### src/rtl/iterative_alu.sv
// Registered RV32I ALU (1-cycle latency) with an optional iterative RV32M mul/div unit.
// Define ITERATIVE_ALU_MULDIV_EN to build the mul/div path; otherwise codes 16-23 return 0.
module iterative_alu #(
    parameter int WIDTH = 32
) (
    input  logic             clk,
    input  logic             rst_n,
    input  logic             start,
    input  logic [4:0]       operation,
    input  logic [WIDTH-1:0] operand_1,
    input  logic [WIDTH-1:0] operand_2,
    output logic [WIDTH-1:0] result,
    output logic             zero,
    output logic             busy,
    output logic             done
);
    localparam int SHW = $clog2(WIDTH);

    logic [WIDTH-1:0] base_res;
    logic [SHW-1:0]   shamt;
    logic [WIDTH-1:0] result_q, result_d;
    logic             zero_q, zero_d, busy_q, busy_d, done_q, done_d;

    always_comb begin
        shamt    = operand_2[SHW-1:0];
        base_res = '0;
        case (operation)
            5'd0:    base_res = operand_1 + operand_2;
            5'd1:    base_res = operand_1 - operand_2;
            5'd2:    base_res = operand_1 & operand_2;
            5'd3:    base_res = operand_1 | operand_2;
            5'd4:    base_res = operand_1 ^ operand_2;
            5'd5:    base_res = operand_1 << shamt;
            5'd6:    base_res = operand_1 >> shamt;
            5'd7:    base_res = $signed(operand_1) >>> shamt;
            5'd8:    base_res = {{(WIDTH-1){1'b0}}, ($signed(operand_1) < $signed(operand_2))};
            5'd9:    base_res = {{(WIDTH-1){1'b0}}, (operand_1 < operand_2)};
            default: base_res = '0;
        endcase
    end

`ifdef ITERATIVE_ALU_MULDIV_EN
    typedef enum logic [1:0] {IDLE, RUN, FINISH} state_t;
    localparam logic [SHW:0] CNT_INIT = (SHW+1)'(WIDTH);

    state_t               state_q, state_d;
    logic [2*WIDTH-1:0]   acc_q, acc_d, prod;
    logic [WIDTH-1:0]     mq_q, mq_d, dvs_q, dvs_d;
    logic [WIDTH-1:0]     a_mag, b_mag, quo, rem;
    logic [WIDTH:0]       sum, trial;
    logic [SHW:0]         cnt_q, cnt_d;
    logic [4:0]           op_q, op_d;
    logic                 neg_q, neg_d, rneg_q, rneg_d;
    logic                 is_md, a_neg, b_neg;

    // mq holds the multiplier (shifted out LSB first) or the dividend/quotient
    // (shifted MSB out, quotient bit in); dvs holds multiplicand or divisor.
    always_comb begin
        is_md = (operation[4:3] == 2'b10);
        a_neg = operand_1[WIDTH-1] & (operation inside {5'd17, 5'd18, 5'd20, 5'd22});
        b_neg = operand_2[WIDTH-1] & (operation inside {5'd17, 5'd20, 5'd22});
        a_mag = a_neg ? -operand_1 : operand_1;
        b_mag = b_neg ? -operand_2 : operand_2;
        sum   = {1'b0, acc_q[2*WIDTH-1:WIDTH]} + (mq_q[0] ? {1'b0, dvs_q} : '0);
        trial = {acc_q[WIDTH-1:0], mq_q[WIDTH-1]} - {1'b0, dvs_q};
        prod  = neg_q ? -acc_q : acc_q;
        quo   = neg_q ? -mq_q : mq_q;
        rem   = rneg_q ? -acc_q[WIDTH-1:0] : acc_q[WIDTH-1:0];

        state_d  = state_q;
        acc_d    = acc_q;
        mq_d     = mq_q;
        dvs_d    = dvs_q;
        cnt_d    = cnt_q;
        op_d     = op_q;
        neg_d    = neg_q;
        rneg_d   = rneg_q;
        result_d = result_q;
        done_d   = 1'b0;
        busy_d   = busy_q;

        case (state_q)
            IDLE: if (start) begin
                if (is_md) begin
                    acc_d   = '0;
                    mq_d    = a_mag;
                    dvs_d   = b_mag;
                    cnt_d   = CNT_INIT;
                    op_d    = operation;
                    // Divide by zero keeps the all-ones quotient unsigned-looking.
                    neg_d   = (a_neg ^ b_neg) & (~operation[2] | (operand_2 != '0));
                    rneg_d  = a_neg;
                    busy_d  = 1'b1;
                    state_d = RUN;
                end else begin
                    result_d = base_res;
                    done_d   = 1'b1;
                end
            end
            RUN: begin
                if (op_q[2]) begin
                    if (!trial[WIDTH]) acc_d = {{WIDTH{1'b0}}, trial[WIDTH-1:0]};
                    else               acc_d = {{WIDTH{1'b0}}, acc_q[WIDTH-2:0], mq_q[WIDTH-1]};
                    mq_d = {mq_q[WIDTH-2:0], ~trial[WIDTH]};
                end else begin
                    acc_d = {sum, acc_q[WIDTH-1:1]};
                    mq_d  = mq_q >> 1;
                end
                cnt_d = cnt_q - 1'b1;
                if (cnt_q == (SHW+1)'(1)) state_d = FINISH;
            end
            FINISH: begin
                case (op_q[2:0])
                    3'd0:             result_d = prod[WIDTH-1:0];
                    3'd1, 3'd2, 3'd3: result_d = prod[2*WIDTH-1:WIDTH];
                    3'd4, 3'd5:       result_d = quo;
                    default:          result_d = rem;
                endcase
                done_d  = 1'b1;
                busy_d  = 1'b0;
                state_d = IDLE;
            end
            default: state_d = IDLE;
        endcase
    end

    always_ff @(posedge clk or negedge rst_n) begin
        if (!rst_n) begin
            state_q <= IDLE;
            acc_q   <= '0;
            mq_q    <= '0;
            dvs_q   <= '0;
            cnt_q   <= '0;
            op_q    <= '0;
            neg_q   <= 1'b0;
            rneg_q  <= 1'b0;
        end else begin
            state_q <= state_d;
            acc_q   <= acc_d;
            mq_q    <= mq_d;
            dvs_q   <= dvs_d;
            cnt_q   <= cnt_d;
            op_q    <= op_d;
            neg_q   <= neg_d;
            rneg_q  <= rneg_d;
        end
    end
`else
    always_comb begin
        result_d = start ? base_res : result_q;
        done_d   = start;
        busy_d   = 1'b0;
    end
`endif

    assign zero_d = (result_d == '0);

    always_ff @(posedge clk or negedge rst_n) begin
        if (!rst_n) begin
            result_q <= '0;
            zero_q   <= 1'b1;
            busy_q   <= 1'b0;
            done_q   <= 1'b0;
        end else begin
            result_q <= result_d;
            zero_q   <= zero_d;
            busy_q   <= busy_d;
            done_q   <= done_d;
        end
    end

    assign result = result_q;
    assign zero   = zero_q;
    assign busy   = busy_q;
    assign done   = done_q;
endmodule

### config.mk
export PLATFORM = asap7
export DESIGN_NAME = iterative_alu
export DESIGN_NICKNAME = d
export VERILOG_FILES = /design/src/rtl/iterative_alu.sv
export SDC_FILE = /design/constraint.sdc
export NUM_CORES = 1
export LEC_CHECK = 0
export BUFFER_PORTS_ARGS = -buffer_cell BUFx2_ASAP7_75t_R
export CELL_PAD_IN_SITES_DETAIL_PLACEMENT = 1
export CELL_PAD_IN_SITES_GLOBAL_PLACEMENT = 2
export CORE_ASPECT_RATIO = 0.75
export CORE_MARGIN = 0.5
export CORE_UTILIZATION = 40
export CORNER = TC
export DETAILED_ROUTE_END_ITERATION = 10
export PLACE_DENSITY_LB_ADDON = 0.1
export SYNTH_ARGS = -nofsm -noshare
export SYNTH_HDL_FRONTEND = slang
export SYNTH_SLANG_ARGS = --single-unit
### constraint.sdc
# times in ps, capacitances in fF
create_clock -name clk -period 640 [get_ports clk]
set_input_delay 96 -clock clk [delete_from_list [all_inputs] [get_ports clk]]
set_output_delay 96 -clock clk [all_outputs]
set_load 1 [all_outputs]
# == Word level (Yosys, flattened, before mapping) ==
# Index checks and enable logic that the tools add are counted.
# op_classes
add_sub_neg,2
n_mul,0
div_mod_pow,0
order_cmp,2
n_eq_ne,9
shift,3
muxes,2
bitwise,3
reduce_logical,2
# op_table
op,n
32-bit one-hot mux with 10 select lines,1
32-bit less-than comparator,2
32-bit adder,1
32-bit bitwise AND,1
32-bit logical NOT,1
32-bit 2-to-1 mux,1
32-bit OR,1
32-bit by 5-bit << shifter with 32-bit output,1
32-bit by 5-bit right shift with 32-bit output,1
32-bit by 5-bit >>> shifter with 32-bit output,1
32-bit subtractor,1
32-bit bitwise XOR,1
"5-bit by 3-bit == test with 1-bit output, second input constant",4
"5-bit by 2-bit == test with 1-bit output, second input constant",2
"5-bit by 4-bit == test with 1-bit output, second input constant",2
"5-bit by 1-bit == test with 1-bit output, second input constant",1
5-bit logical NOT,1
# word_totals
register_bits,34
latchBits,0
ram_bits,0
rom_bits,0
input_bits,72
output_inout_bits,35
wordCells,26
n_memories,0

# == Logic depth before layout (Yosys ltp) ==
# Gate-level depths: netlist of run 1.
# depth
ltp_word,4
ltp_mapped,17
depth_no_buf,14

# == Worst setup path before layout of run 1 ==
# Ideal clock, no wire load.
# synth_path
path_kind,input to register
start,input port operand_2[0]
end,register zero_q (netlist: zero)
setup_ps,19.7
arrival_time_ps,537.8
required_ps,620.3
setup_slack_ps,82.5
stages,16
path_buffers,3
path_cell_list,BUFx6f BUFx12f BUFx12f NAND2x1 INVx1 FAx1 MAJx2 AO211x2 AO21x2 OR3x1 AND5x1 AO32x1 AND4x1 AND5x1 AND5x1 AND3x2
# synth_between
elab_chain_len,4
elab_cells_between_ends,13
cone_classes,add/sub (2); order compare (2); shift (3); mux (2); bitwise (3); reduce/logical (1)
# synth_lines
item,line,text
from (decl),11,"input logic [WIDTH-1:0] operand_2,"
"32-bit subtractor, or another cell as far along",29,5'd1: base_res = operand_1 - operand_2;
32-bit one-hot mux with 10 select lines (*),27,case (operation)
32-bit 2-to-1 mux (*),150,result_d = start ? base_res : result_q;
32-bit logical NOT (*),156,assign zero_d = (result_d == '0);
via zero_d,22,"logic zero_q, zero_d, busy_q, busy_d, done_q, done_d;"
to (signal assigned),166,zero_q <= zero_d;
to (decl),22,
# The timed path passes the listed nets; every way through them passes the cells marked *.

# == Final worst setup path of run 1 ==
# layout_path
start,input port operand_1[0]
end,register zero_q (netlist: zero)
# layout_between
elab_chain_len,4
elab_cells_between_ends,13
cone_classes,add/sub (2); order compare (2); shift (3); mux (2); bitwise (3); reduce/logical (1)
# layout_lines
item,line,text
from (decl),10,"input logic [WIDTH-1:0] operand_1,"
"32-bit subtractor, or another cell as far along",29,
32-bit one-hot mux with 10 select lines (*),27,
32-bit 2-to-1 mux (*),150,
32-bit logical NOT (*),156,
via zero_d,22,
# Marked as above.

==> impl_metrics.ini, run 1 <==
[global_route]
grt_pass1_wl_um = 11300
grt_pass1_vias = 16380
grtUsageTotal = 0.178
grt.overflow.total = 0
grt_start_max_net_pins = 74

[critical_path]
path_max_fanout = 9
crit_slowest_cell = OAI21x1
cp_data_required_time_ps = 670
critical_path_class = in -> reg
crit_chain = BUFx2, INVx1, AND2x2, FAx1, MAJx2, OA211x2, OAI21x1, OA21x2, XNOR2x1, OA211x2, AO22x1, AND5x1, AND5x1, AND3x2
cp-end-kind = flip-flop
start_kind = primary input
cp_slowest_stage_delay_ps = 53
worstPathArrival_ps = 587

[cells_and_area]
fillers = 3332
num-nets-final = 1884
final_cells = 1987
drive_above_1_share = 0.428
syn_to_final_growth_pct = 4.04
diodes = 0
final_util = 0.419

[min_path]
hold_path_class = reg -> reg

[drt]
drt_wl_total_um = 8170
ant_nets = 0
drtIter0Drc = 508
wl_per_cell_um = 4.11
viasPerCell = 9.75
drtPass1Iterations = 4
drc = 0
dr_total_vias = 19380

[floorplan]
core_um2 = 478
pin_count = 107
num_rows = 70
start_util = 0.403
die_w_um = 26.3
die_y_um = 20.0
dieArea_um2 = 527

[yosys]
yosysSeqAreaShare = 0.0669
yosys_register_bits = 34
synth_top_area_share = 0.0836
ys_warn_count = 1
syn_inst = 1760
postSynthAreaPerCell_um2 = 0.109
synth_cell_types = 54
yosysTopAreaCell = OA211x2
syn-cell-area_um2 = 193
yosys-top-cells-area = OA211x2, AO21x1, DFFASRHQNx1, AND2x2, NAND2x1
ys.flop_type = DFFASRHQNx1
postSynth.asyncResetShare = 1.00

[timing]
maxSlewHeadroom = 0.450
setup_ws_ps = 83.2
fmax_mhz = 1800
setup-tns-final_ps = 0
rsz0062_at_grt = false
finalMaxSlewViolations = 0
setup_viol = 0
min_period_ps = 557
finClkSkew_ps = 2.54
worst_pin_slew_ps = 176
finalCritPeriodShare = 0.870
hold_ws_ps = 63.7
hold_viol = 0

[power]
powerDensity_nw_per_um2 = 2510
p_switching_mw = 0.250
ir_drop_v = 0.000866
pwr-share-clk = 0.106
pwr-share-seq = 0.135
p_comb_frac = 0.759
internal_power_mw = 0.252
switching_share = 0.498
power.leakage_nw = 151

[flow_run]
drv_cap = 0

[placed_design]
hpwl_um = 6770
gp_congestion = 0.676
post-place-ws_ps = 44.6
dp.cells = 1979
port_buffers = 105

[cts]
clock_latency_ps = 48
cts_setup_buffers = 0
post_cts_resized = 0
h-tree-depth = 2
cts_buffers = 5
cts-root-buf = BUFx8
clk_pin_slew_ps = 15
cts_tree = built
clockBufferDepth = 2
cts_sinks = 34
ctsHoldBuffers = 0

[outcome]
status = completed
## registers in the layout, indices dropped and copies added, names as in the netlist
name,cells
result,32
done,1
zero,1
## stage by stage
step / power [mW] / area (um2)
2_1_floorplan: 0.370 / 194
4_1_cts: 0.496 / 200
6_report: 0.502 / 200
3_3_place_gp: 0.442 / 199
5_1_grt: 0.516 / 200
3_5_place_dp: 0.442 / 199
## final timing paths
check                        startpoint         end  slack, ps  cells past startpoint
setup / recovery           operand_1[0]        zero         83                     14
max in group asynchronous         rst_n        zero        502                      1
hold reg to reg               result[6]   result[6]         64                      1
min in group asynchronous         rst_n  result[19]         73                      1
setup reg to reg             result[14]        zero        334                      6
hold / removal                result[6]   result[6]         64                      1
## cell families after synthesis
kind of cell               count (synthesis)  share of synthesized area
adders and majority gates                 45                     0.0314
and+or+nand+nor                          584                      0.281
other                                      2                   0.000454
AOI/OAI and AO/OA                        725                      0.460
xor gates and xnor gates                  71                     0.0595
DFF                                       34                     0.0669
buffers and inverters                    299                      0.100
## per-layer routing
layer,wire length [um],up-vias,share of wire,global-route usage
M1,-,6586,-,-
M2,3260,11044,0.40,0.453
M3,3580,1642,0.44,0.328
M4,1260,108,0.15,0.0795
M5,71,0,0.0087,0.00977
M6,0,0,0,0
M7,0,-,0,0
## layout by cell type (no fill, tap or decap), types with 6 or more instances in the layout
cell         netlist  routed
OR3x1             95      95
OR4x1             18      18
OA31x2             6       6
AOI211x1          22      22
OA211x2          138     138
AND4x1            34      34
OAI21x1           35      35
AO22x1            29      29
AND3x1            50      50
BUFx3             32      43
XOR2x2            27      27
OA22x2            13      13
NAND3x1           13      13
OR5x1              6       6
BUFx2             96     104
OA21x2           101     101
MAJx2             43      43
BUFx6f             8       6
AOI21x1           48      48
TIEHIx1            1      34
AND2x2           142     142
NOR2x1            40      40
AO221x1           27      27
NAND2x1          123     123
XNOR2x2           39      39
OR2x2             41      41
AO32x1            34      34
AO31x2            24      24
INVx1            148     148
AOI22x1           33      33
OAI22x1            9       9
AO21x1           169     169
DFFASRHQNx1       34      34
AOI221x1          10      10
AO211x2           10      10
AND5x1            11      11
## power groups by stage
stage / combinational, mW / clock [mW] / sequential, mW
after global placement: 0.373 / 0 / 0.0687
after floorplan: 0.304 / 0 / 0.0660
after CTS: 0.374 / 0.0536 / 0.0676
after detailed placement: 0.374 / 0 / 0.0686
after global routing: 0.392 / 0.0557 / 0.0681
final: 0.381 / 0.0533 / 0.0676
## synth_stat cells, drive strengths merged (34+ instances only)
cell type / instances
XNOR2: 44
AND2: 142
INV: 154
MAJ: 43
OAI21: 35
OR2: 42
OR3: 95
AND3: 51
DFFASRHQN: 34
NAND2: 124
BUF: 145
AOI21: 48
OA211: 138
NOR2: 42
AO32: 34
AND4: 34
AO21: 171
OA21: 101
## area by class of cell
type	count	area, um2	area share
inverters	154	6.84	0.0341
well taps	176	5.13	0.0256
multi-input cells	1425	160	0.800
repair buffers	155	12.5	0.0625
flip-flops and latches	34	12.9	0.0643
tie cells	35	1.53	0.00764
clock buffers	5	0.875	0.00437
clock inverters	3	0.248	0.00124
## critical path: cells and delay by family
| kind | cells | cell delay [ps] |
|---|---|---|
| buffers and inverters | 2 | 46 |
| AOI/OAI and AO/OA | 5 | 193 |
| adders and majority gates | 2 | 75 |
| and+or+nand+nor | 4 | 145 |
| xor gates and xnor gates | 1 | 22 |
Power figures use the tool's default switching activity.
==> inputs of run 2 (changes only) <==
- CORE_MARGIN: 0.5 -> not set
==> impl_metrics.ini, run 2 (synthesized netlist as in run 1, its figures left out) <==
[global_route]
grt.overflow.total = 0
grt-busiest-layer = M2
use_m4 = 0.0952
grt_pass1_vias = 16198
grt_use_m2 = 0.412
grtUsageTotal = 0.167
grt_start_max_net_pins = 119
use_m3 = 0.299
grt_pass1_wl_um = 11300

[timing]
worst_pin_slew_ps = 290
rsz0062_at_grt = false
finalMaxSlewViolations = 0
fmax_mhz = 1540
maxSlewHeadroom = 0.0934
setup_ws_ps = -7.33
setup_viol = 1
finClkSkew_ps = 2.60
finalCritPeriodShare = 1.01
setup-tns-final_ps = -7.33
hold_viol = 0
hold_ws_ps = 64.1
min_period_ps = 647

[floorplan]
num_rows = 70
start_util = 0.403
die_w_um = 27.3
dieArea_um2 = 574
pin_count = 107
die_y_um = 21.0
core_um2 = 478

[cts]
clockBufferDepth = 2
post_cts_resized = 0
cts_tree = built
clk_pin_slew_ps = 14
cts_sinks = 34
cts_setup_buffers = 0
cts_buffers = 5
cts-root-buf = BUFx8
h-tree-depth = 2
ctsHoldBuffers = 0
clock_latency_ps = 48

[drt]
drt_wl_total_um = 8280
drc = 0
wl_per_cell_um = 4.18
drtIter0Drc = 602
viasPerCell = 9.83
ant_nets = 0
drtPass1Iterations = 4
dr_total_vias = 19492

[power]
ir_drop_v = 0.000878
power.leakage_nw = 152
powerDensity_nw_per_um2 = 2520

[outcome]
violations = setup timing
status = finished, violations left

[critical_path]
cp-end-kind = flip-flop
crit_chain = BUFx4, BUFx24, NAND2x1, OAI21x1, AO221x1, NAND2x1, AND4x1, AND5x1, AO32x1, AND4x1, AND5x1, AND5x1, AND3x2
critical_path_class = in -> reg
cp_common_cell = AND5x1
ff2ff_path_depth = 5
crit_buf_inv = 2
path_max_fanout = 118
cp_data_required_time_ps = 669
path_delay_family = simple AND/OR/NAND/NOR gates
worstPathArrival_ps = 676
start_kind = primary input
rr_endpoint = zero
r2r_slack_ps = 336
cp_slowest_stage_delay_ps = 74
reg2reg_from = result[14]
crit_slowest_cell = NAND2x1

[min_path]
min_to = result[6]
hold_path_class = reg -> reg
hold_depth = 1
worstHoldStart = result[6]

[cells_and_area]
num-nets-final = 1880
final_cell_mix = AO21x1, INVx1, AND2x2, OA211x2, NAND2x1
syn_to_final_growth_pct = 4.26
diodes = 0
largest_reg_flops = 32
final_util = 0.420
final_cells = 1982
fillers = 3239
drive_above_1_share = 0.429
stdcell_area_um2 = 201
layout_commonest_cell = AO21x1

[placed_design]
gp_congestion = 0.702
hpwl_um = 6870
postPlaceCellArea_um2 = 199
dp.cells = 1975
port_buffers = 105

[flow_run]
drv_cap = 0
## run 2: cell types whose count changed in the layout (fill, tap and decap cells not counted), moves of 3 or more
cell     previous run  this run
BUFx3              43        33
BUFx6f              6        12
NAND2x1           123       120
NAND2x2             1         4
## run 2: layout make-up
type	count	area (um2)	share of cell area
tie	35	1.53	0.00763
sequential	34	12.9	0.0642
inverter	154	6.85	0.0341
timing repair buffer	151	12.8	0.0635
clock inverter	1	0.0729	0.000363
clock buffer	6	1.05	0.00523
multi-input combinational	1425	160	0.799
tap	176	5.13	0.0256
## run 2: worst max path at each step
stage | start | to | depth (start not counted)
floorplan | operand_2[0] | zero | 16
global placement | operand_2[0] | zero | 14
detailed placement | operand_2[0] | zero | 14
CTS | operand_2[0] | zero | 14
global route | operand_2[0] | zero | 13
finish | operand_2[0] | zero | 13
## run 2: through the flow
step | setup slack (ps) | power [mW]
final | -7.33 | 0.505
after global placement | 39.5 | 0.444
after floorplan | 82.5 | 0.370
after CTS | 81.6 | 0.498
after global routing | 8.03 | 0.518
after detailed placement | 31.5 | 0.444
## run 2: where the power goes
part	switching [mW]	internal [mW]
registers	0.00673	0.0610
clock network	0.0214	0.0324
logic	0.220	0.163
total	0.248	0.257
## run 2: per-layer routing
metal	wire length (um)	share of wire	vias up
M1	-	-	6582
M2	3200	0.39	10915
M3	3490	0.42	1825
M4	1470	0.18	160
M5	107	0.013	10
M6	10	0.0012	0
M7	0	0	-
==> inputs of run 3 (changes only) <==
- CORE_ASPECT_RATIO: 0.75 -> 0.7
- CORE_MARGIN: not set -> 1
==> impl_metrics.ini, run 3 (synthesized netlist as in run 1, its figures left out) <==
[outcome]
status = completed

[critical_path]
start_kind = primary input
ff2ff_path_depth = 6
reg2reg_from = result[14]
critical_path_class = in -> reg
cp-end-kind = flip-flop
path_max_fanout = 23
worstPathArrival_ps = 602
cp_data_required_time_ps = 671
rr_endpoint = zero
r2r_slack_ps = 343

[min_path]
worstHoldStart = result[23]
hold_depth = 2
hold_path_class = reg -> reg
min_to = result[23]

[floorplan]
start_util = 0.406
dieArea_um2 = 575
pin_count = 107
num_rows = 67
die_y_um = 20.4
die_w_um = 28.2
core_um2 = 474

[timing]
worst_pin_slew_ps = 154
finClkSkew_ps = 2.49
rsz0062_at_grt = false
finalMaxSlewViolations = 0
fmax_mhz = 1750
min_period_ps = 570
hold_ws_ps = 72.4
hold_viol = 0
maxSlewHeadroom = 0.519
setup_viol = 0
finalCritPeriodShare = 0.891
setup-tns-final_ps = 0

[cts]
cts_sinks = 34
clockBufferDepth = 2
cts_setup_buffers = 0
clk_pin_slew_ps = 17
h-tree-depth = 2
post_cts_resized = 0
cts_buffers = 5
clock_latency_ps = 50
cts_tree = built
cts-root-buf = BUFx8
ctsHoldBuffers = 0

[placed_design]
hpwl_um = 6910
gp_congestion = 0.706
port_buffers = 105

[drt]
wl_per_cell_um = 4.24
drtIter0Drc = 580
viasPerCell = 10.0
ant_nets = 0
drt_wl_total_um = 8370
drtPass1Iterations = 4
drc = 0
dr_total_vias = 19765

[cells_and_area]
final_cell_mix = AO21x1, INVx1, AND2x2, OA211x2, NAND2x1
diodes = 0
num-nets-final = 1881
drive_above_1_share = 0.428
layout_commonest_cell = AO21x1
syn_to_final_growth_pct = 3.90
final_util = 0.422
largest_reg_flops = 32

[global_route]
grt_start_max_net_pins = 64
grt_pass1_wl_um = 11300
grt_pass1_vias = 16369
grtUsageTotal = 0.167
grt.overflow.total = 0

[flow_run]
drv_cap = 0

[power]
ir_drop_v = 0.00134
power.leakage_nw = 151
powerDensity_nw_per_um2 = 2540
-- run 3: cell count changes in the layout (fill, tap and decap cells not counted), sizes merged --
cell  delta
INV      +2
-- run 3: per-stage QoR --
stage	worst slack, ps	instance area (um2)	power [mW]	std cells
2_1_floorplan	82.5	194	0.370	1793
3_3_place_gp	43.3	199	0.444	1968
3_5_place_dp	32.5	199	0.444	1968
4_1_cts	84.6	200	0.499	1976
5_1_grt	68.9	200	0.519	1976
6_report	69.5	200	0.507	1976
-- run 3: critical path, stage by stage --
cell     delay [ps]
BUFx4            39
NAND2x1          28
INVx1            23
FAx1             45
MAJx2            40
AO211x2          31
AO21x2           35
OR3x1            23
AND5x1           42
AO32x1           36
AND4x1           34
AND5x1           45
AND5x1           44
AND3x2           30
-- run 3: area by class of cell --
type | instances | area (um2)
clock buffer | 5 | 0.875
clock inverter | 3 | 0.248
fill | 3204 | 274
inverter | 154 | 6.84
multi-input combinational | 1425 | 160
sequential | 34 | 12.9
tap | 168 | 4.90
tie | 35 | 1.53
timing repair buffer | 152 | 12.5
-- run 3: worst max-delay path by stage --
| stage | to | cells after the start | start | slack (ps) |
|---|---|---|---|---|
| after floorplan | zero | 16 | operand_2[0] | 83 |
| after global placement | zero | 14 | operand_2[0] | 43 |
| after CTS | zero | 14 | operand_2[0] | 85 |
| after global routing | zero | 14 | operand_2[0] | 69 |
| after detailed placement | zero | 14 | operand_2[0] | 33 |
| final | zero | 14 | operand_2[0] | 70 |
-- run 3: routing by layer --
metal | track usage | vias to the layer above | wire length, um
M1 | - | 6583 | -
M2 | 0.424 | 11074 | 3310
M3 | 0.294 | 1947 | 3480
M4 | 0.0886 | 157 | 1470
M5 | 0.0104 | 4 | 103
M6 | 0 | 0 | 5
M7 | 0 | - | 0
-- run 3: report_power, final --
group | switching [mW] | internal (mW) | leakage, nW
sequential | 0.00645 | 0.0609 | 6.02
clock | 0.0267 | 0.0288 | 1.48
combinational | 0.222 | 0.163 | 143
